This design was run with modified .lib files in place of the original ASAP7 PDK's. Gate delays, capacitances and power were changed (see the excerpt below), so these are not the results of the original ASAP7. The PDK's .lef, .gds and wire RC files are unchanged.

File: src/rtl/regfile_wb_arbiter.sv
// Two-requester writeback arbiter in front of the register file. Loads win by default.
// An ALU request that has waited STARVE_LIMIT cycles takes priority for one grant.
module regfile_wb_arbiter #(
    parameter int STARVE_LIMIT = 3
) (
    input  logic        clk,
    input  logic        rst,
    input  logic        alu_valid,
    input  logic [4:0]  alu_reg,
    input  logic [31:0] alu_data,
    output logic        alu_ready,
    input  logic        mem_valid,
    input  logic [4:0]  mem_reg,
    input  logic [31:0] mem_data,
    output logic        mem_ready,
    output logic        RegWrite,
    output logic [4:0]  WriteReg,
    output logic [31:0] WriteData,
    output logic [15:0] wb_count
);

    localparam int CW = ($clog2(STARVE_LIMIT + 1) > 2) ? $clog2(STARVE_LIMIT + 1) : 2;
    localparam logic [CW-1:0] LIMIT = CW'(STARVE_LIMIT);

    typedef enum logic {
        S_ARB,
        S_FORCE
    } state_t;

    state_t         r_state;
    state_t         w_state_next;
    logic [CW-1:0]  r_starve;
    logic [CW-1:0]  w_starve_next;
    logic           w_alu_ready;
    logic           w_mem_ready;
    logic           w_xfer;
    logic [4:0]     w_sel_reg;
    logic [31:0]    w_sel_data;
    logic           r_reg_write;
    logic [4:0]     r_write_reg;
    logic [31:0]    r_write_data;
    logic [15:0]    r_wb_count;

    // NOTE: every signal gets a default before the case so no path leaves it unassigned (no latch).
    always_comb begin
        w_alu_ready   = 1'b0;
        w_mem_ready   = 1'b0;
        w_state_next  = r_state;
        w_starve_next = '0;

        if (!rst) begin
            case (r_state)
                S_ARB: begin
                    if (mem_valid)      w_mem_ready = 1'b1;
                    else if (alu_valid) w_alu_ready = 1'b1;
                end
                S_FORCE: begin
                    if (alu_valid)      w_alu_ready = 1'b1;
                    else if (mem_valid) w_mem_ready = 1'b1;
                end
                default: ;
            endcase
        end

        // Starve count saturates so a long wait cannot wrap back to zero.
        if (alu_valid && !w_alu_ready)
            w_starve_next = (r_starve == LIMIT) ? LIMIT : r_starve + CW'(1);

        case (r_state)
            S_ARB:   if (w_starve_next == LIMIT)        w_state_next = S_FORCE;
            S_FORCE: if (!alu_valid || w_alu_ready)     w_state_next = S_ARB;
            default:                                    w_state_next = S_ARB;
        endcase
    end

    assign w_xfer     = w_alu_ready | w_mem_ready;
    assign w_sel_reg  = w_alu_ready ? alu_reg  : mem_reg;
    assign w_sel_data = w_alu_ready ? alu_data : mem_data;

    // NOTE: non-blocking assignments so every register samples pre-edge values.
    always_ff @(posedge clk) begin
        if (rst) begin
            r_state      <= S_ARB;
            r_starve     <= '0;
            r_reg_write  <= 1'b0;
            r_write_reg  <= '0;
            r_write_data <= '0;
            r_wb_count   <= '0;
        end else begin
            r_state     <= w_state_next;
            r_starve    <= w_starve_next;
            // Writes to $zero are accepted but never strobed or counted.
            r_reg_write <= w_xfer && (w_sel_reg != 5'd0);
            if (w_xfer) begin
                r_write_reg  <= w_sel_reg;
                r_write_data <= w_sel_data;
            end
            if (w_xfer && (w_sel_reg != 5'd0))
                r_wb_count <= r_wb_count + 16'd1;
        end
    end

    assign alu_ready = w_alu_ready;
    assign mem_ready = w_mem_ready;
    assign RegWrite  = r_reg_write;
    assign WriteReg  = r_write_reg;
    assign WriteData = r_write_data;
    assign wb_count  = r_wb_count;

endmodule

File: config.mk
export PLATFORM = asap7
export DESIGN_NAME = regfile_wb_arbiter
export DESIGN_NICKNAME = d
export VERILOG_FILES = /design/src/rtl/regfile_wb_arbiter.sv
export SDC_FILE = /design/constraint.sdc
export NUM_CORES = 1
export LEC_CHECK = 0
export BC_NLDM_LIB_FILES = /design/modified/asap7sc7p5t_AO_RVT_FF_nldm_211120.lib /design/modified/asap7sc7p5t_INVBUF_RVT_FF_nldm_220122.lib /design/modified/asap7sc7p5t_OA_RVT_FF_nldm_211120.lib /design/modified/asap7sc7p5t_SIMPLE_RVT_FF_nldm_211120.lib /design/modified/asap7sc7p5t_SEQ_RVT_FF_nldm_220123.lib
export BUFFER_PORTS_ARGS = -buffer_cell BUFx2_ASAP7_75t_R
export CORE_ASPECT_RATIO = 2
export CORE_MARGIN = 3
export CORE_UTILIZATION = 45
export CORNER = BC
export CTS_CLUSTER_DIAMETER = 8
export DETAILED_ROUTE_END_ITERATION = 16
export HOLD_SLACK_MARGIN = 6.0
export PLACE_DENSITY_LB_ADDON = 0.08
export SLEW_MARGIN = 20
export SYNTH_ARGS = -nofsm -noshare
export SYNTH_HDL_FRONTEND = slang
export SYNTH_SLANG_ARGS = --single-unit
File: constraint.sdc
# times in ps, capacitances in fF
create_clock -name clk -period 140 [get_ports clk]
set_input_delay 21 -clock clk [delete_from_list [all_inputs] [get_ports clk]]
set_output_delay 21 -clock clk [all_outputs]
set_load 10 [all_outputs]
File: asap7_excerpts/config.mk
# Excerpt of asap7/config.mk
# A value set with ?= is a default, which the design's own settings replace.
export DONT_USE_CELLS          = *x1p*_ASAP7* *xp*_ASAP7*
export DONT_USE_CELLS          += SDF* ICG*
export IO_PLACER_H             ?= M4
export IO_PLACER_V             ?= M5
export MIN_ROUTING_LAYER       ?= M2
export MIN_CLK_ROUTING_LAYER   ?= M4
export MAX_ROUTING_LAYER       ?= M7
File: asap7_excerpts/tech.lef
# Excerpt of asap7/lef/asap7_tech_1x_201209.lef
LAYER M1
  TYPE ROUTING ;
  DIRECTION VERTICAL ;
  PITCH 0.036 ;
  WIDTH 0.018 ;
END M1
LAYER M2
  TYPE ROUTING ;
  DIRECTION HORIZONTAL ;
  WIDTH 0.018 ;
  PITCH 0.045 0.036 ;
END M2
LAYER M3
  TYPE ROUTING ;
  DIRECTION VERTICAL ;
  PITCH 0.036 ;
  WIDTH 0.018 ;
END M3
LAYER M4
  TYPE ROUTING ;
  DIRECTION HORIZONTAL ;
  PITCH 0.048 ;
  WIDTH 0.024 ;
END M4
LAYER M5
  TYPE ROUTING ;
  DIRECTION VERTICAL ;
  PITCH 0.048 ;
  WIDTH 0.024 ;
END M5
LAYER M6
  TYPE ROUTING ;
  DIRECTION HORIZONTAL ;
  PITCH 0.064 ;
  WIDTH 0.032 ;
END M6
LAYER M7
  TYPE ROUTING ;
  DIRECTION VERTICAL ;
  PITCH 0.064 ;
  WIDTH 0.032 ;
  TYPE ROUTING ;
  DIRECTION VERTICAL ;
END M7
# Excerpt of asap7/lef/asap7sc7p5t_28_R_1x_220121a.lef
SITE asap7sc7p5t
  CLASS CORE ;
  SIZE 0.054 BY 0.270 ;
END asap7sc7p5t
File: asap7_excerpts/setRC.tcl
# Excerpt of asap7/setRC.tcl
# kohm/um and fF/um, for estimates until the routed wires are extracted.
set_layer_rc -layer M2 -resistance 4.62311E-02 -capacitance 1.84542E-01
set_layer_rc -layer M3 -resistance 3.63251E-02 -capacitance 1.53955E-01
set_layer_rc -layer M4 -resistance 2.03083E-02 -capacitance 1.89434E-01
set_layer_rc -layer M5 -resistance 1.93005E-02 -capacitance 1.71593E-01
set_layer_rc -layer M6 -resistance 1.18619E-02 -capacitance 1.76146E-01
set_layer_rc -layer M7 -resistance 1.25311E-02 -capacitance 1.47030E-01
set_wire_rc -signal -resistance 3.23151E-02 -capacitance 1.73323E-01
set_wire_rc -clock -resistance 5.13971E-02 -capacitance 1.44549E-01
File: asap7_excerpts/modified/cells.lib
/* Modified .lib (not the original ASAP7 values) */
/* Excerpt of the modified library that the flow read. It holds, for a selection of cell families,
   the type with the most instances after synthesis of the first run. Some cells of the worst setup
   path after synthesis of the first run are included. Some of that path's arcs have their delay
   table, with only the index points near the path's slews and loads. Further tables are examples,
   with their first few index points only. All files have the units and conditions of the first.
   Everything else is left out. */
/* /design/modified/asap7sc7p5t_AO_RVT_FF_nldm_211120.lib (modified) */
library (asap7sc7p5t_AO_RVT_FF_nldm_211120) {
  delay_model : table_lookup;
  capacitive_load_unit (1,ff);
  leakage_power_unit : "1pW";
  time_unit : "1ps";
  voltage_unit : "1V";
  nom_voltage : 0.77;
  lu_table_template (delay_template_7x7_x1) {
    variable_1 : input_net_transition;
    variable_2 : total_output_net_capacitance;
  }
  cell (AO21x1_ASAP7_75t_R) {
    area : 0.08748;
    leakage_power () {
      value : 68.0725;
    }
    pin (Y) {
      direction : output;
      function : "(A1 * A2) + (B)";
      timing () {
        related_pin : "A1";
        timing_sense : positive_unate;
        timing_type : combinational;
        cell_rise (delay_template_7x7_x1) {
          index_1 ("5, 10, 20");
          index_2 ("0.72, 1.44");
          values ( \
            "7.01413, 8.30809", \
            "7.51357, 8.80964", \
            "8.34047, 9.66025" \
          );
        }
      }
    }
    pin (A1) {
      direction : input;
      capacitance : 0.613808;
    }
    pin (A2) {
      direction : input;
      capacitance : 0.627831;
    }
    pin (B) {
      direction : input;
      capacitance : 0.628118;
    }
  }
}
/* /design/modified/asap7sc7p5t_INVBUF_RVT_FF_nldm_220122.lib (modified) */
library (asap7sc7p5t_INVBUF_RVT_FF_nldm_211120) {
  lu_table_template (delay_template_7x7_x1) {
    variable_1 : input_net_transition;
    variable_2 : total_output_net_capacitance;
  }
  cell (BUFx2_ASAP7_75t_R) {
    area : 0.0729;
    leakage_power () {
      value : 119.161;
    }
    pin (Y) {
      direction : output;
      function : "A";
      timing () {
        related_pin : "A";
        timing_sense : positive_unate;
        timing_type : combinational;
        cell_rise (delay_template_7x7_x1) {
          index_1 ("5, 10, 20");
          index_2 ("1.44, 2.88");
          values ( \
            "12.063, 14.2371", \
            "13.5125, 15.681", \
            "16.0812, 18.2362" \
          );
        }
      }
    }
    pin (A) {
      direction : input;
      capacitance : 0.732843;
    }
  }
  cell (INVx1_ASAP7_75t_R) {
    area : 0.04374;
    leakage_power () {
      value : 48.5981;
    }
    pin (Y) {
      direction : output;
      function : "!A";
      timing () {
        related_pin : "A";
        timing_sense : negative_unate;
        timing_type : combinational;
        cell_rise (delay_template_7x7_x1) {
          index_1 ("5, 10");
          index_2 ("0.72, 1.44");
          values ( \
            "5.09658, 7.03448", \
            "6.54694, 8.68469" \
          );
        }
      }
    }
    pin (A) {
      direction : input;
      capacitance : 0.786273;
    }
  }
}
/* /design/modified/asap7sc7p5t_OA_RVT_FF_nldm_211120.lib (modified) */
library (asap7sc7p5t_OA_RVT_FF_nldm_211120) {
  lu_table_template (delay_template_7x7_x1) {
    variable_1 : input_net_transition;
    variable_2 : total_output_net_capacitance;
  }
  power_lut_template (power_template_7x7_x1) {
    variable_1 : input_transition_time;
    variable_2 : total_output_net_capacitance;
  }
  cell (OA211x2_ASAP7_75t_R) {
    area : 0.11664;
    leakage_power () {
      value : 168.101;
    }
    pin (Y) {
      direction : output;
      function : "(A1 * B * C) + (A2 * B * C)";
      timing () {
        related_pin : "A1";
        timing_sense : positive_unate;
        timing_type : combinational;
        cell_rise (delay_template_7x7_x1) {
          index_1 ("5, 10, 20");
          index_2 ("1.44, 2.88, 5.76");
          values ( \
            "15.8744, 18.2397, 22.1462", \
            "17.0385, 19.3253, 23.2507", \
            "19.2799, 21.6223, 25.5328" \
          );
        }
      }
      internal_power () {
        related_pin : "C";
        when : "(!A1 * A2 * B)";
        rise_power (power_template_7x7_x1) {
          index_1 ("5, 10, 20");
          index_2 ("1.44, 2.88");
          values ( \
            "0.227359, 0.233302", \
            "0.22525, 0.230993", \
            "0.222633, 0.227485" \
          );
        }
      }
    }
    pin (A1) {
      direction : input;
      capacitance : 0.476226;
    }
    pin (A2) {
      direction : input;
      capacitance : 0.501969;
    }
    pin (B) {
      direction : input;
      capacitance : 0.384575;
    }
    pin (C) {
      direction : input;
      capacitance : 0.39359;
    }
  }
}
/* /design/modified/asap7sc7p5t_SIMPLE_RVT_FF_nldm_211120.lib (modified) */
library (asap7sc7p5t_SIMPLE_RVT_FF_nldm_250407) {
  lu_table_template (delay_template_7x7) {
    variable_1 : input_net_transition;
    variable_2 : total_output_net_capacitance;
  }
  power_lut_template (power_template_7x7) {
    variable_1 : input_transition_time;
    variable_2 : total_output_net_capacitance;
  }
  cell (AND2x2_ASAP7_75t_R) {
    area : 0.08748;
    cell_leakage_power : 102.356;
    leakage_power () {
      value : 102.356;
    }
    pin (Y) {
      direction : output;
      function : "(A * B)";
      internal_power () {
        related_pin : "B";
        rise_power (power_template_7x7) {
          index_1 ("5, 10, 20");
          index_2 ("1.44, 2.88, 5.76");
          values ( \
            "0.323385, 0.334184, 0.344579", \
            "0.318496, 0.327935, 0.339381", \
            "0.312342, 0.31818, 0.33044" \
          );
        }
      }
    }
    pin (A) {
      direction : input;
      capacitance : 0.565527;
    }
    pin (B) {
      direction : input;
      capacitance : 0.577011;
    }
  }
  cell (AND3x2_ASAP7_75t_R) {
    area : 0.10206;
    pin (Y) {
      direction : output;
      function : "(A * B * C)";
      timing () {
        related_pin : "C";
        timing_sense : positive_unate;
        timing_type : combinational;
        cell_fall (delay_template_7x7) {
          index_1 ("5, 10");
          index_2 ("1.44, 2.88");
          values ( \
            "7.09225, 8.2478", \
            "8.01824, 9.17417" \
          );
        }
      }
    }
    pin (A) {
      direction : input;
      capacitance : 0.654126;
    }
    pin (B) {
      direction : input;
      capacitance : 0.612335;
    }
    pin (C) {
      direction : input;
      capacitance : 0.645518;
    }
  }
  cell (NAND2x1_ASAP7_75t_R) {
    area : 0.08748;
    cell_leakage_power : 59.8787;
    leakage_power () {
      value : 59.8787;
    }
    pin (Y) {
      direction : output;
      function : "(!A) + (!B)";
      timing () {
        related_pin : "A";
        timing_sense : negative_unate;
        timing_type : combinational;
        cell_rise (delay_template_7x7) {
          index_1 ("5, 10, 20");
          index_2 ("0.72, 1.44");
          values ( \
            "4.49787, 5.65918", \
            "5.44851, 6.61676", \
            "7.13069, 8.52072" \
          );
        }
      }
    }
    pin (A) {
      direction : input;
      capacitance : 1.3703;
    }
    pin (B) {
      direction : input;
      capacitance : 1.3723;
    }
  }
  cell (NOR2x1_ASAP7_75t_R) {
    area : 0.08748;
    cell_leakage_power : 61.4697;
    leakage_power () {
      value : 61.4697;
    }
    pin (Y) {
      direction : output;
      function : "(!A * !B)";
      timing () {
        related_pin : "A";
        timing_sense : negative_unate;
        timing_type : combinational;
        cell_rise (delay_template_7x7) {
          index_1 ("5, 10");
          index_2 ("0.72, 1.44");
          values ( \
            "4.73646, 6.05516", \
            "5.58723, 6.94802" \
          );
        }
      }
    }
    pin (A) {
      direction : input;
      capacitance : 1.37269;
    }
    pin (B) {
      direction : input;
      capacitance : 1.39128;
    }
  }
  cell (OR3x1_ASAP7_75t_R) {
    area : 0.08748;
    cell_leakage_power : 123.043;
    leakage_power () {
      value : 123.043;
    }
    pin (Y) {
      direction : output;
      function : "(A) + (B) + (C)";
      timing () {
        related_pin : "C";
        timing_sense : positive_unate;
        timing_type : combinational;
        cell_fall (delay_template_7x7) {
          index_1 ("5, 10, 20, 40");
          index_2 ("0.72, 1.44");
          values ( \
            "17.7733, 20.0837", \
            "18.5693, 20.8787", \
            "20.1017, 22.4006", \
            "22.3977, 24.7724" \
          );
        }
      }
    }
    pin (A) {
      direction : input;
      capacitance : 0.614473;
    }
    pin (B) {
      direction : input;
      capacitance : 0.576396;
    }
    pin (C) {
      direction : input;
      capacitance : 0.607492;
    }
  }
  cell (OR4x1_ASAP7_75t_R) {
    area : 0.10206;
    pin (Y) {
      direction : output;
      function : "(A) + (B) + (C) + (D)";
      timing () {
        related_pin : "B";
        timing_sense : positive_unate;
        timing_type : combinational;
        cell_fall (delay_template_7x7) {
          index_1 ("5, 10, 20");
          index_2 ("0.72, 1.44, 2.88, 5.76");
          values ( \
            "21.3637, 23.9585, 28.1902, 35.3145", \
            "22.2172, 24.8052, 29.0361, 36.1641", \
            "24.1436, 26.7251, 30.9579, 38.0931" \
          );
        }
      }
    }
    pin (A) {
      direction : input;
      capacitance : 0.617514;
    }
    pin (B) {
      direction : input;
      capacitance : 0.576826;
    }
    pin (C) {
      direction : input;
      capacitance : 0.575594;
    }
    pin (D) {
      direction : input;
      capacitance : 0.592616;
    }
  }
  cell (OR5x1_ASAP7_75t_R) {
    area : 0.11664;
    pin (Y) {
      direction : output;
      function : "(A) + (B) + (C) + (D) + (E)";
      timing () {
        related_pin : "D";
        timing_sense : positive_unate;
        timing_type : combinational;
        cell_fall (delay_template_7x7) {
          index_1 ("10, 20, 40");
          index_2 ("2.88, 5.76, 11.52");
          values ( \
            "36.2423, 43.8955, 57.1415", \
            "37.7276, 45.3822, 58.635", \
            "40.2901, 47.9518, 61.222" \
          );
        }
      }
      timing () {
        related_pin : "E";
        timing_sense : positive_unate;
        timing_type : combinational;
        cell_fall (delay_template_7x7) {
          index_1 ("20, 40");
          index_2 ("1.44, 2.88");
          values ( \
            "33.2712, 37.911", \
            "35.4245, 40.069" \
          );
        }
      }
    }
    pin (A) {
      direction : input;
      capacitance : 0.5333;
    }
    pin (B) {
      direction : input;
      capacitance : 0.491129;
    }
    pin (C) {
      direction : input;
      capacitance : 0.489246;
    }
    pin (D) {
      direction : input;
      capacitance : 0.489627;
    }
    pin (E) {
      direction : input;
      capacitance : 0.52795;
    }
  }
}
/* /design/modified/asap7sc7p5t_SEQ_RVT_FF_nldm_220123.lib (modified) */
library (asap7sc7p5t_SEQ_RVT_FF_nldm_220123) {
  lu_table_template (delay_template_7x7) {
    variable_1 : input_net_transition;
    variable_2 : total_output_net_capacitance;
  }
  power_lut_template (passive_power_template_7x1) {
    variable_1 : input_transition_time;
  }
  cell (DFFHQNx1_ASAP7_75t_R) {
    area : 0.2916;
    leakage_power () {
      value : 176.317;
    }
    pin (QN) {
      direction : output;
      function : "IQN";
      timing () {
        related_pin : "CLK";
        timing_sense : non_unate;
        timing_type : rising_edge;
        cell_fall (delay_template_7x7) {
          index_1 ("5, 10, 20");
          index_2 ("2.88, 5.76");
          values ( \
            "25.355, 30.7596", \
            "26.2879, 31.6919", \
            "27.941, 33.3467" \
          );
        }
      }
    }
    pin (CLK) {
      direction : input;
      capacitance : 0.51157;
      internal_power () {
        when : "(!D * !QN)";
        fall_power (passive_power_template_7x1) {
          index_1 ("5, 10");
          values ( \
            "0.416065, 0.412706" \
          );
        }
      }
    }
    pin (D) {
      direction : input;
      capacitance : 0.608923;
    }
    ff (IQN,IQNN) {
      clocked_on : "CLK";
      next_state : "!D";
    }
  }
}
Results with the modified .lib:
Word-level counts from Yosys, hierarchy flattened
Cells that the tools add are included.

cells by class
  $add $sub $neg = 2
  eq/ne operators = 2
  multiplexer cells = 15
  bitwise gates (word level) = 2
  reductions and logical operators = 6

operator list
  cell                                                             number
  32-bit 2-to-1 mux                                                1
  16-bit by 1-bit adder with 16-bit output, second input constant  1
  1-bit 2-to-1 mux                                                 8
  1-bit one-hot mux with 2 select lines                            3
  5-bit 2-to-1 mux                                                 1
  5-bit nonzero test                                               1
  2-bit equality test, second input constant                       2
  2-bit 2-to-1 mux                                                 2
  2-bit by 1-bit adder with 2-bit output, second input constant    1
  1-bit logical AND                                                2
  1-bit logical NOT                                                2
  1-bit logical OR                                                 1
  1-bit NOT                                                        1
  1-bit OR                                                         1

word-level totals
  bits in registers = 57
  input bits = 78
  output and inout port bits = 56

Longest topological paths before layout
Gate-level depths: netlist of the first run.

  word-level depth = 10
  mapped depth = 8

Least setup slack after synthesis of the first run
No wires, ideal clock.

  kind = reg2reg
  from = register r_wb_count[1] (netlist: wb_count[1])
  to = register r_wb_count[14] (netlist: wb_count[14])
  arrival time = 156.3 ps
  setup slack = -18.3 ps
  stages on the path, launching flop included = 6
  buffers on the path = 0
  clock period less this slack = 158.3 ps
  cells stage by stage = DFFHQNx1 > OR4x1 > OR5x1 > OR5x1 > OR3x1 > AND3x2

on the way
  word-level cells in the longest chain between the ends = 1

ends and longest elaborated chain
  item                                      line  RTL
  start, declared                           42    logic [15:0] r_wb_count;
  start signal, assigned                    99    r_wb_count <= r_wb_count + 16'd1;
  16-bit by 1-bit adder with 16-bit output  99

No other way between the ends.
A chain may end at the register's enable or synchronous reset.

Worst setup path in the final report of the first run
  from = register r_state
  to = output port alu_ready

on the way
  word-level cells in the longest chain between the ends = 3

ends and longest elaborated chain
  item                                     line  RTL
  start, declared                          30    state_t r_state;
  start signal, assigned                   90    r_state <= w_state_next;
  1-bit NOT                                --
  1-bit one-hot mux with 2 select lines *  52    case (r_state)
  1-bit 2-to-1 mux *                       51    if (!rst) begin
  end, declared                            11    output logic alu_ready,

Every way passes the cells marked *; elsewhere a longest branch is shown, timed or not.

Use of the excerpt's cells after synthesis of the first run
cells by type
  cell type         number  total area (um2)
  AND2x2            77      6.736
  INVx1             59      2.581
  DFFHQNx1          57      16.621
  OR3x1             51      4.461
  OA211x2           44      5.132
  BUFx2             25      1.822
  OR4x1             11      1.123
  AO21x1            7       0.612
  NOR2x1            7       0.612
  OR5x1             3       0.350
  AND3x2            1       0.102
  NAND2x1           1       0.087
  other types (10)  29      3.412
  all cells         372     43.653

Worst setup path after synthesis of the first run, arc by arc
No wires, ideal clock.

start of the path
  kind = reg2reg
  clock arrival at the launching flip-flop = 0.0 ps

arcs
  cell type  timing arc  edge in and out  input transition (ps)  fanout  output load (fF)  cell delay (ps)
  DFFHQNx1   CLK -> QN   rise -> fall     0.0                    5       3.73              26.0
  OR4x1      B -> Y      fall -> fall     17.5                   3       2.42              29.1
  OR5x1      D -> Y      fall -> fall     16.6                   6       4.29              41.0
  OR5x1      E -> Y      fall -> fall     26.4                   2       1.56              34.3
  OR3x1      C -> Y      fall -> fall     14.4                   1       0.63              19.0
  AND3x2     C -> Y      fall -> fall     7.4                    1       0.61              6.9

end of the path
  arrival time = 156.3 ps
  data required time = 137.9 ps
  setup slack = -18.3 ps

Results with the modified .lib:
==> results of run 1 <==
repair_timing:
item                       4_1_cts  5_1_grt
gates cloned                     0        7
hold endpoints to repair         2        0
pin swaps                        8        5
hold buffers                     1        0
setup endpoints to repair        8       50
setup buffers                    5        4
gates resized for setup         15       25
cell usage in the layout (no fill, tap or decap), drive strengths merged:
cell	n
AO21	7
OR2	3
AND3	6
OR3	51
OA21	1
INV	63
AO31	2
AO22	1
NOR2	7
OAI21	9
AND2	77
NAND2	1
OA211	44
OR5	3
DFFHQN	57
AOI211	1
AOI21	5
BUF	194
AOI22	1
OR4	11
area by class of cell:
type                       instances  share of cell area (%)
clock inverter                     3                  0.2817
clock buffer                      13                   2.089
timing repair buffer             181                   25.21
sequential                        57                   26.76
inverter                          60                   4.343
tap                              100                   4.695
multi-input combinational        230                   36.62
routing by layer:
| layer | vias up | global-route usage, % | wire length (µm) |
|---|---|---|---|
| M1 | 1576 | - | - |
| M2 | 1940 | 9.648 | 403 |
| M3 | 247 | 12.35 | 653 |
| M4 | 104 | 4.261 | 181 |
| M5 | 0 | 5.908 | 202 |
| M6 | 0 | 0 | 0 |
| M7 | - | 0 | 0 |
logic make-up (layout without fill, tap and decap cells):
| group | Yosys count | after routing |
|---|---|---|
| simple gates | 159 | 159 |
| compound gates | 71 | 71 |
| flops | 57 | 57 |
| buf+inv | 85 | 257 |
through the flow:
step	instances	instance area, µm²	worst slack [ps]	hold WS [ps]	setup TNS [ps]
final	644	62.11	-21.37	9.079	-493.7
after floorplan	372	44.19	-12.23	20.31	-35.22
after global placement	612	57.74	-15.24	20.75	-340.0
after global routing	644	62.11	-26.54	8.184	-599.3
after detailed placement	612	57.74	-16.99	21.33	-380.9
after CTS	634	60.23	-22.74	7.249	-93.00
final timing paths:
kind	start	cells past startpoint	slack [ps]	end
worst max-delay path	r_state	5	-21	alu_ready
worst max register to register	r_state	8	-16	WriteData[14]
worst min-delay path	mem_valid	4	9	r_starve[1]
worst min register to register	r_starve[0]	1	21	r_starve[1]
power by group through the flow:
stage          Clock (mW)  Combinational [mW]  Sequential, mW
5_1_grt             0.453               0.432           0.386
2_1_floorplan           0               0.278           0.396
4_1_cts             0.431               0.404           0.385
3_5_place_dp            0               0.396           0.396
3_3_place_gp            0               0.394           0.396
6_report            0.428               0.415           0.385
critical path, cell delays in order, from the launching register on:
cell and delay, ps:
DFFHQNx1 24, AND2x2 9, OR3x1 22, INVx2 11
BUFx6f 14, BUFx12f 13
sequential cells by signal, summed over array words and instances, names as in the netlist:
register   count
r_state        1
wb_count      16
WriteData     32
RegWrite       1
WriteReg       5
r_starve       2
==> impl_metrics.tcl, run 1 <==
set metrics [dict create \
    dr.pass1.iters 4 \
    finalSetupViolCount 41 \
    clkTransAtPathRegs_ps 13 \
    clock_sinks 57 \
    globalRoute.totalOverflow 0 \
    rows 50 \
    setup_ws_ps -21.37 \
    gp_congestion 0.5519 \
    nFillCells 559 \
    synth_fa_ha_area_share_pct 0 \
    synthArstFlopShare_pct 0 \
    route.detailed.drc 0 \
    arrival_ps 140 \
    worst_setup_path_start_kind "flop" \
    synth_comb_area_leader "simple AND/OR/NAND/NOR gates" \
    syn-cell-area_um2 43.65 \
    ir_drop_mv 5.300 \
    synth_top_area_share_pct 38.08 \
    min_period_ps 161.4 \
    seq_power_share_pct 31.4 \
    ys_types 22 \
    die_h_um 19.93 \
    yosysMostFrequentCell "AND2x2" \
    drive_gt1_share_pct 60.48 \
    yosys_warnings 1 \
    syn_to_final_growth_pct 42.28 \
    p_comb_share_pct 33.8 \
    ys_ff_latch 57 \
    fin_nets 617 \
    antenna_left 0 \
    synth_compound_area_share_pct 19.24 \
    intPower_uw 737.2 \
    yosysTopAreaCell "DFFHQNx1" \
    worst_pin_slew_ps 75.28 \
    routedWlPerCell_um 2.238 \
    clkPwrFrac_pct 34.9 \
    min_period_over_period_pct 115.3 \
    hpwl_mm 1.141 \
    pin_count 134 \
    grt_usage_pct 6.466 \
    core_area_um2 93.31 \
    die_x_um 12.96 \
    worstPathRequired_ps 119 \
    avgSynthCellArea_um2 0.1173 \
    synth_flop_cell "DFFHQNx1" \
    p_total_mw 1.228 \
    grt_max_degree 48 \
    violations "setup timing" \
    cts_buffers 9 \
    start_util_pct 46.78 \
    antenna_cells 0 \
    wl_mm 1.441 \
    seqCellArea_um2 16.62 \
    synth_cells 372 \
    grt_pass1_wl_mm 2.044 \
    die_area_um2 258.3 \
    hp-class "input pin to flop" \
    clock_latency_ps 44 \
    p_leak_nw 59.10 \
    num_vias 3867 \
    synth.net_count 450 \
    htreeDepth 3 \
    synth-simple-area-share_pct 32.46 \
    cts_tree "done" \
    slew_viol_final 0 \
    drv_cap 0 \
    cts-root-buf "BUFx4" \
    power_switching_uw 490.8 \
    grt_setup_unrepaired "yes" \
    multi_input_comb_area_um2 22.74 \
    first_iter_violations 110 \
    max_freq_mhz 6197 \
    postLayoutCoreUtil_pct 66.56 \
    yosysSeqAreaShare_pct 38.08 \
    switching_share_pct 39.96 \
    relSlewSlack_pct 76.47 \
    power_density_nw_per_um2 19770 \
    end_kind "output pin" \
    port_buffers 133 \
    clk_path_buf_depth 2 \
    hold_viol_final 0 \
    cp_max_fo 3 \
    crit_type "flop to output pin" \
    synth_xor_area_share_pct 0 \
    finClkSkew_ps 2.673 \
    synth_area_leaders "DFFHQNx1 (38%), AND2x2 (15%), OA211x2 (12%)" \
    viasPerCell 6.005 \
    first_global_vias 3868 \
    synth.top_cells.by_count "AND2x2 (77), INVx1 (59), DFFHQNx1 (57)" \
    status "finished with violations" \
]
Note: power is estimated with default switching activity, not from simulation.
==> run 2, diff against run 1 <==
==> constraint.sdc (replaced) <==
# times in ps, capacitances in fF
create_clock -name clk -period 140 [get_ports clk]
set_input_delay 7 -clock clk [delete_from_list [all_inputs] [get_ports clk]]
set_output_delay 7 -clock clk [all_outputs]
set_load 10 [all_outputs]
Results with the modified .lib:
==> impl_metrics.tcl, run 2 (synthesis gave the netlist of run 1 again) <==
set metrics [dict create \
    status "finished with violations" \
    violations "setup timing" \
    p_comb_share_pct 34.8 \
    gp_congestion 0.5431 \
    largest_register_ff_count 32 \
    wl_mm 1.446 \
    drive_gt1_share_pct 64.42 \
    finClkSkew_ps 2.952 \
    clkPwrFrac_pct 34.9 \
    crit_type "flop to flop" \
    cts_tree "done" \
    reg2regPathDepth 5 \
    hpwl_mm 1.095 \
    seq_power_share_pct 30.3 \
    clock_latency_ps 44 \
    pin_count 134 \
    seqCellArea_um2 16.62 \
    cts-root-buf "BUFx4" \
    finalSetupViolCount 12 \
    grt_usage_pct 6.605 \
    htreeDepth 3 \
    arrival_ps 190 \
    fin_nets 680 \
    globalRoute.totalOverflow 0 \
    power_switching_uw 518.2 \
    fin_area_um2 65.41 \
    port_buffers 133 \
    clk_path_buf_depth 2 \
    core_area_um2 93.31 \
    ir_drop_mv 4.692 \
    worstPathRequired_ps 181 \
    num_vias 4233 \
    holdPathStages 5 \
    viasPerCell 5.987 \
    switching_share_pct 40.79 \
    antenna_cells 0 \
    cts_buffers 9 \
    stdcell_count 707 \
    grt_setup_unrepaired "yes" \
    die_h_um 19.93 \
    place_ws_ps -7.991 \
    die_x_um 12.96 \
    cp_max_fo 6 \
    max_freq_mhz 6695 \
    worst_setup_path_start_kind "flop" \
    clock_sinks 57 \
    hp-class "input pin to flop" \
    route.detailed.drc 0 \
    slew_viol_final 0 \
    end_kind "flop" \
    nFillCells 506 \
    rows 50 \
    power_density_nw_per_um2 19420 \
    worst_pin_slew_ps 47.97 \
    final_common_cell "BUFx2" \
    placed_cell_area_um2 57.36 \
    grt_pass1_wl_mm 2.113 \
    start_util_pct 46.78 \
    p_total_mw 1.270 \
    first_iter_violations 54 \
    die_area_um2 258.3 \
    drv_cap 0 \
    dp_cells 608 \
    dr.pass1.iters 3 \
    p_leak_nw 58.95 \
    postLayoutCoreUtil_pct 70.09 \
    syn_to_final_growth_pct 49.83 \
    grt_max_degree 53 \
    hold_viol_final 0 \
    layout_common_cells "BUFx2 (212), AND2x2 (77), INVx1 (58)" \
    intPower_uw 752.1 \
    setup_ws_ps -9.355 \
    relSlewSlack_pct 85.01 \
    min_period_over_period_pct 106.7 \
    routedWlPerCell_um 2.045 \
    multi_input_comb_area_um2 22.67 \
    antenna_left 0 \
    first_global_vias 4147 \
    clkTransAtPathRegs_ps 15 \
    min_period_ps 149.4 \
]
-- run 2: changes by cell type in the layout (fill, tap and decap cells not counted), sizes merged --
cell and delta:
INV +1, BUF +62
-- run 2: timing repair --
item | CTS | global route
endpoints found under the hold margin | 43 | 0
setup buffers | 2 | 3
endpoints found under the setup margin | 6 | 43
pin swaps | 3 | 9
hold buffers | 80 | 0
resized for setup | 8 | 6
-- run 2: critical path, cell delays in order, from the launching register on --
cell and delay (ps):
DFFHQNx1 26, OR3x1 22, OR5x1 39, OR5x1 31
OR3x1 19, AND3x2 7
-- run 2: power groups by stage --
stage | Sequential, mW | Clock [mW] | Combinational [mW]
detailed placement | 0.396 | 0 | 0.391
CTS | 0.385 | 0.447 | 0.444
finish | 0.385 | 0.443 | 0.442
global placement | 0.396 | 0 | 0.389
global route | 0.386 | 0.466 | 0.458
floorplan | 0.396 | 0 | 0.276
-- run 2: final cells by class --
type | count | share of cell area, %
multi-input cells | 230 | 34.66
repair buffers | 244 | 29.09
flip-flops and latches | 57 | 25.41
well taps | 100 | 4.458
inverters | 60 | 4.057
clock buffers | 12 | 1.872
clock inverters | 4 | 0.4458
-- run 2: worst paths after layout --
| path | endpoint | slack (ps) | startpoint |
|---|---|---|---|
| worst min register to register | r_starve[1] | 21 | r_starve[0] |
| worst max register to register | wb_count[14] | -9 | wb_count[6] |
| worst min-delay path | WriteData[24] | 10 | mem_data[24] |
| worst max-delay path | wb_count[14] | -9 | wb_count[6] |
-- run 2: routing by layer --
layer	up-vias	track usage, %	routed length (µm)	part of all wire [%]
M6	0	0	0	0
M4	111	3.110	137	9.5
M7	-	0	0	0
M1	1702	-	-	-
M2	2169	10.63	424	29
M5	0	5.164	186	13
M3	251	13.53	697	48
-- run 2: through the flow --
| stage | hold WS (ps) | setup TNS (ps) |
|---|---|---|
| finish | 10.28 | -34.01 |
| detailed placement | 21.02 | -19.57 |
| global route | 8.172 | -71.61 |
| floorplan | 20.31 | -35.22 |
| CTS | 8.509 | -39.88 |
| global placement | 20.73 | -17.49 |
==> run 3, diff against run 2 <==
--- a/config.mk
+++ b/config.mk
@@ -9,7 +9,7 @@
 export BUFFER_PORTS_ARGS = -buffer_cell BUFx2_ASAP7_75t_R
 export CORE_ASPECT_RATIO = 2
 export CORE_MARGIN = 3
-export CORE_UTILIZATION = 45
+export CORE_UTILIZATION = 54
 export CORNER = BC
 export CTS_CLUSTER_DIAMETER = 8
 export DETAILED_ROUTE_END_ITERATION = 16
==> constraint.sdc (replaced) <==
# times in ps, capacitances in fF
create_clock -name clk -period 180 [get_ports clk]
set_input_delay 9 -clock clk [delete_from_list [all_inputs] [get_ports clk]]
set_output_delay 9 -clock clk [all_outputs]
set_load 10 [all_outputs]
Results with the modified .lib:
==> impl_metrics.tcl, run 3 (synthesis gave the netlist of run 1 again) <==
set metrics [dict create \
    arrival_ps 162 \
    setup_tns_ps 0 \
    worst_setup_path_start_kind "flop" \
    dr.pass1.iters 4 \
    cts-root-buf "BUFx4" \
    routedWlPerCell_um 2.165 \
    fin_nets 659 \
    globalRoute.totalOverflow 0 \
    r2r_slack_ps 12 \
    p_leak_nw 55.33 \
    grt_usage_pct 7.518 \
    clock_sinks 57 \
    port_buffers 133 \
    num_vias 4145 \
    grt_pass1_wl_mm 2.129 \
    finClkSkew_ps 2.510 \
    seq_power_share_pct 30.6 \
    wl_m2_um 396 \
    ir_drop_mv 4.871 \
    intPower_uw 596.7 \
    final_common_cell "BUFx2" \
    stdcell_count 678 \
    power_switching_uw 387.3 \
    core_area_um2 78.47 \
    layout_common_cells "BUFx2 (214), AND2x2 (77), INVx1 (59)" \
    viasPerCell 6.114 \
    min_to "r_starve[0]" \
    hp-class "input pin to flop" \
    start_util_pct 55.63 \
    die_area_um2 231.2 \
    worst_pin_slew_ps 69.84 \
    wl_mm 1.468 \
    nFillCells 416 \
    die_h_um 18.71 \
    min_period_ps 171.4 \
    cp_max_fo 38 \
    dp_cells 581 \
    pin_count 134 \
    syn_to_final_growth_pct 44.19 \
    finalSetupViolCount 0 \
    route.detailed.drc 0 \
    status "complete, no violations" \
    min_from "rst" \
    drive_gt1_share_pct 62.80 \
    p_comb_share_pct 34.3 \
    power_density_nw_per_um2 15630 \
    crit_type "flop to output pin" \
    grt_setup_unrepaired "no" \
    hpwl_mm 1.114 \
    clkPwrFrac_pct 35.1 \
    reg2reg_from "wb_count[1]" \
    drv_cap 0 \
    first_global_vias 4209 \
    timing.rr.end "wb_count[14]" \
    dr_wl_m4_um 163 \
    min_period_over_period_pct 95.22 \
    antenna_left 0 \
    clk_path_buf_depth 2 \
    cts_tree "done" \
    clkTransAtPathRegs_ps 14 \
    hold_viol_final 0 \
    holdPathStages 4 \
    relSlewSlack_pct 78.17 \
    clock_latency_ps 44 \
    cts_buffers 9 \
    gp_congestion 0.5599 \
    slew_viol_final 0 \
    worstPathRequired_ps 171 \
    htreeDepth 3 \
    wl_m3_um 707 \
    first_iter_violations 102 \
    reg2regPathDepth 5 \
    worst_hold_slack_ps 9.449 \
    max_freq_mhz 5834 \
    largest_register_ff_count 32 \
    grt_max_degree 39 \
    rows 46 \
    antenna_cells 0 \
    end_kind "output pin" \
    switching_share_pct 39.36 \
    die_x_um 12.36 \
]
run 3: changes by cell type in the layout (fill, tap and decap cells not counted), sizes merged:
cell	previous run	this run
BUF	256	237
INV	64	62
run 3: cell type report:
cell class                      count  area [µm²]  share of cell area, %
Clock buffer                       14       1.414                  2.247
Clock inverter                      2      0.1312                 0.2085
Inverter                           60       2.639                  4.193
Multi-Input combinational cell    230       22.57                  35.86
Sequential cell                    57       16.62                  26.41
Tap cell                           92       2.683                  4.262
Timing Repair Buffer              223       16.88                  26.82
run 3: worst max-delay path by stage:
stage	from	endpoint	slack (ps)	depth (start not counted)
after CTS	r_state	alu_ready	0.2	5
after detailed placement	wb_count[1]	wb_count[14]	17	5
after global routing	r_state	alu_ready	2	5
final	r_state	alu_ready	9	5
after floorplan	wb_count[1]	wb_count[14]	22	5
after global placement	wb_count[1]	wb_count[14]	20	5
run 3: power by group through the flow:
stage | Combinational, mW | Sequential [mW] | Clock, mW
after detailed placement | 0.294 | 0.309 | 0
final | 0.337 | 0.301 | 0.346
after global routing | 0.350 | 0.302 | 0.363
after global placement | 0.292 | 0.309 | 0
after CTS | 0.336 | 0.301 | 0.348
after floorplan | 0.212 | 0.308 | 0
run 3: routing by layer:
metal	track usage, %	part of all wire [%]	up-vias
M1	-	-	1660
M3	15.79	48	296
M4	3.793	11	109
M2	10.90	27	2080
M5	6.466	14	0
M6	0	0	0
M7	0	0	-
run 3: per-stage QoR:
stage / worst slack (ps) / instance area [µm²] / total power [mW] / utilization (%)
2_1_floorplan: 21.69 / 43.65 / 0.5200 / -
3_3_place_gp: 19.82 / 55.23 / 0.6006 / 70.38
3_5_place_dp: 17.23 / 55.23 / 0.6031 / 70.38
4_1_cts: 0.2201 / 62.65 / 0.9849 / 79.84
5_1_grt: 1.926 / 62.94 / 1.014 / 80.21
6_report: 8.604 / 62.94 / 0.9840 / 80.21
run 3: timing repair:
action | CTS | global route
endpoints found under the setup margin | 1 | 1
resized for setup | 2 | 4
hold endpoints to repair | 44 | 0
setup buffers | 0 | 1
hold buffers | 80 | 0
run 3: worst max-delay path: stages, from the launching register on:
cell      delay (ps)
DFFHQNx1          26
AND2x2            10
OR3x1             23
INVx1             11
BUFx10            23
BUFx12f           18
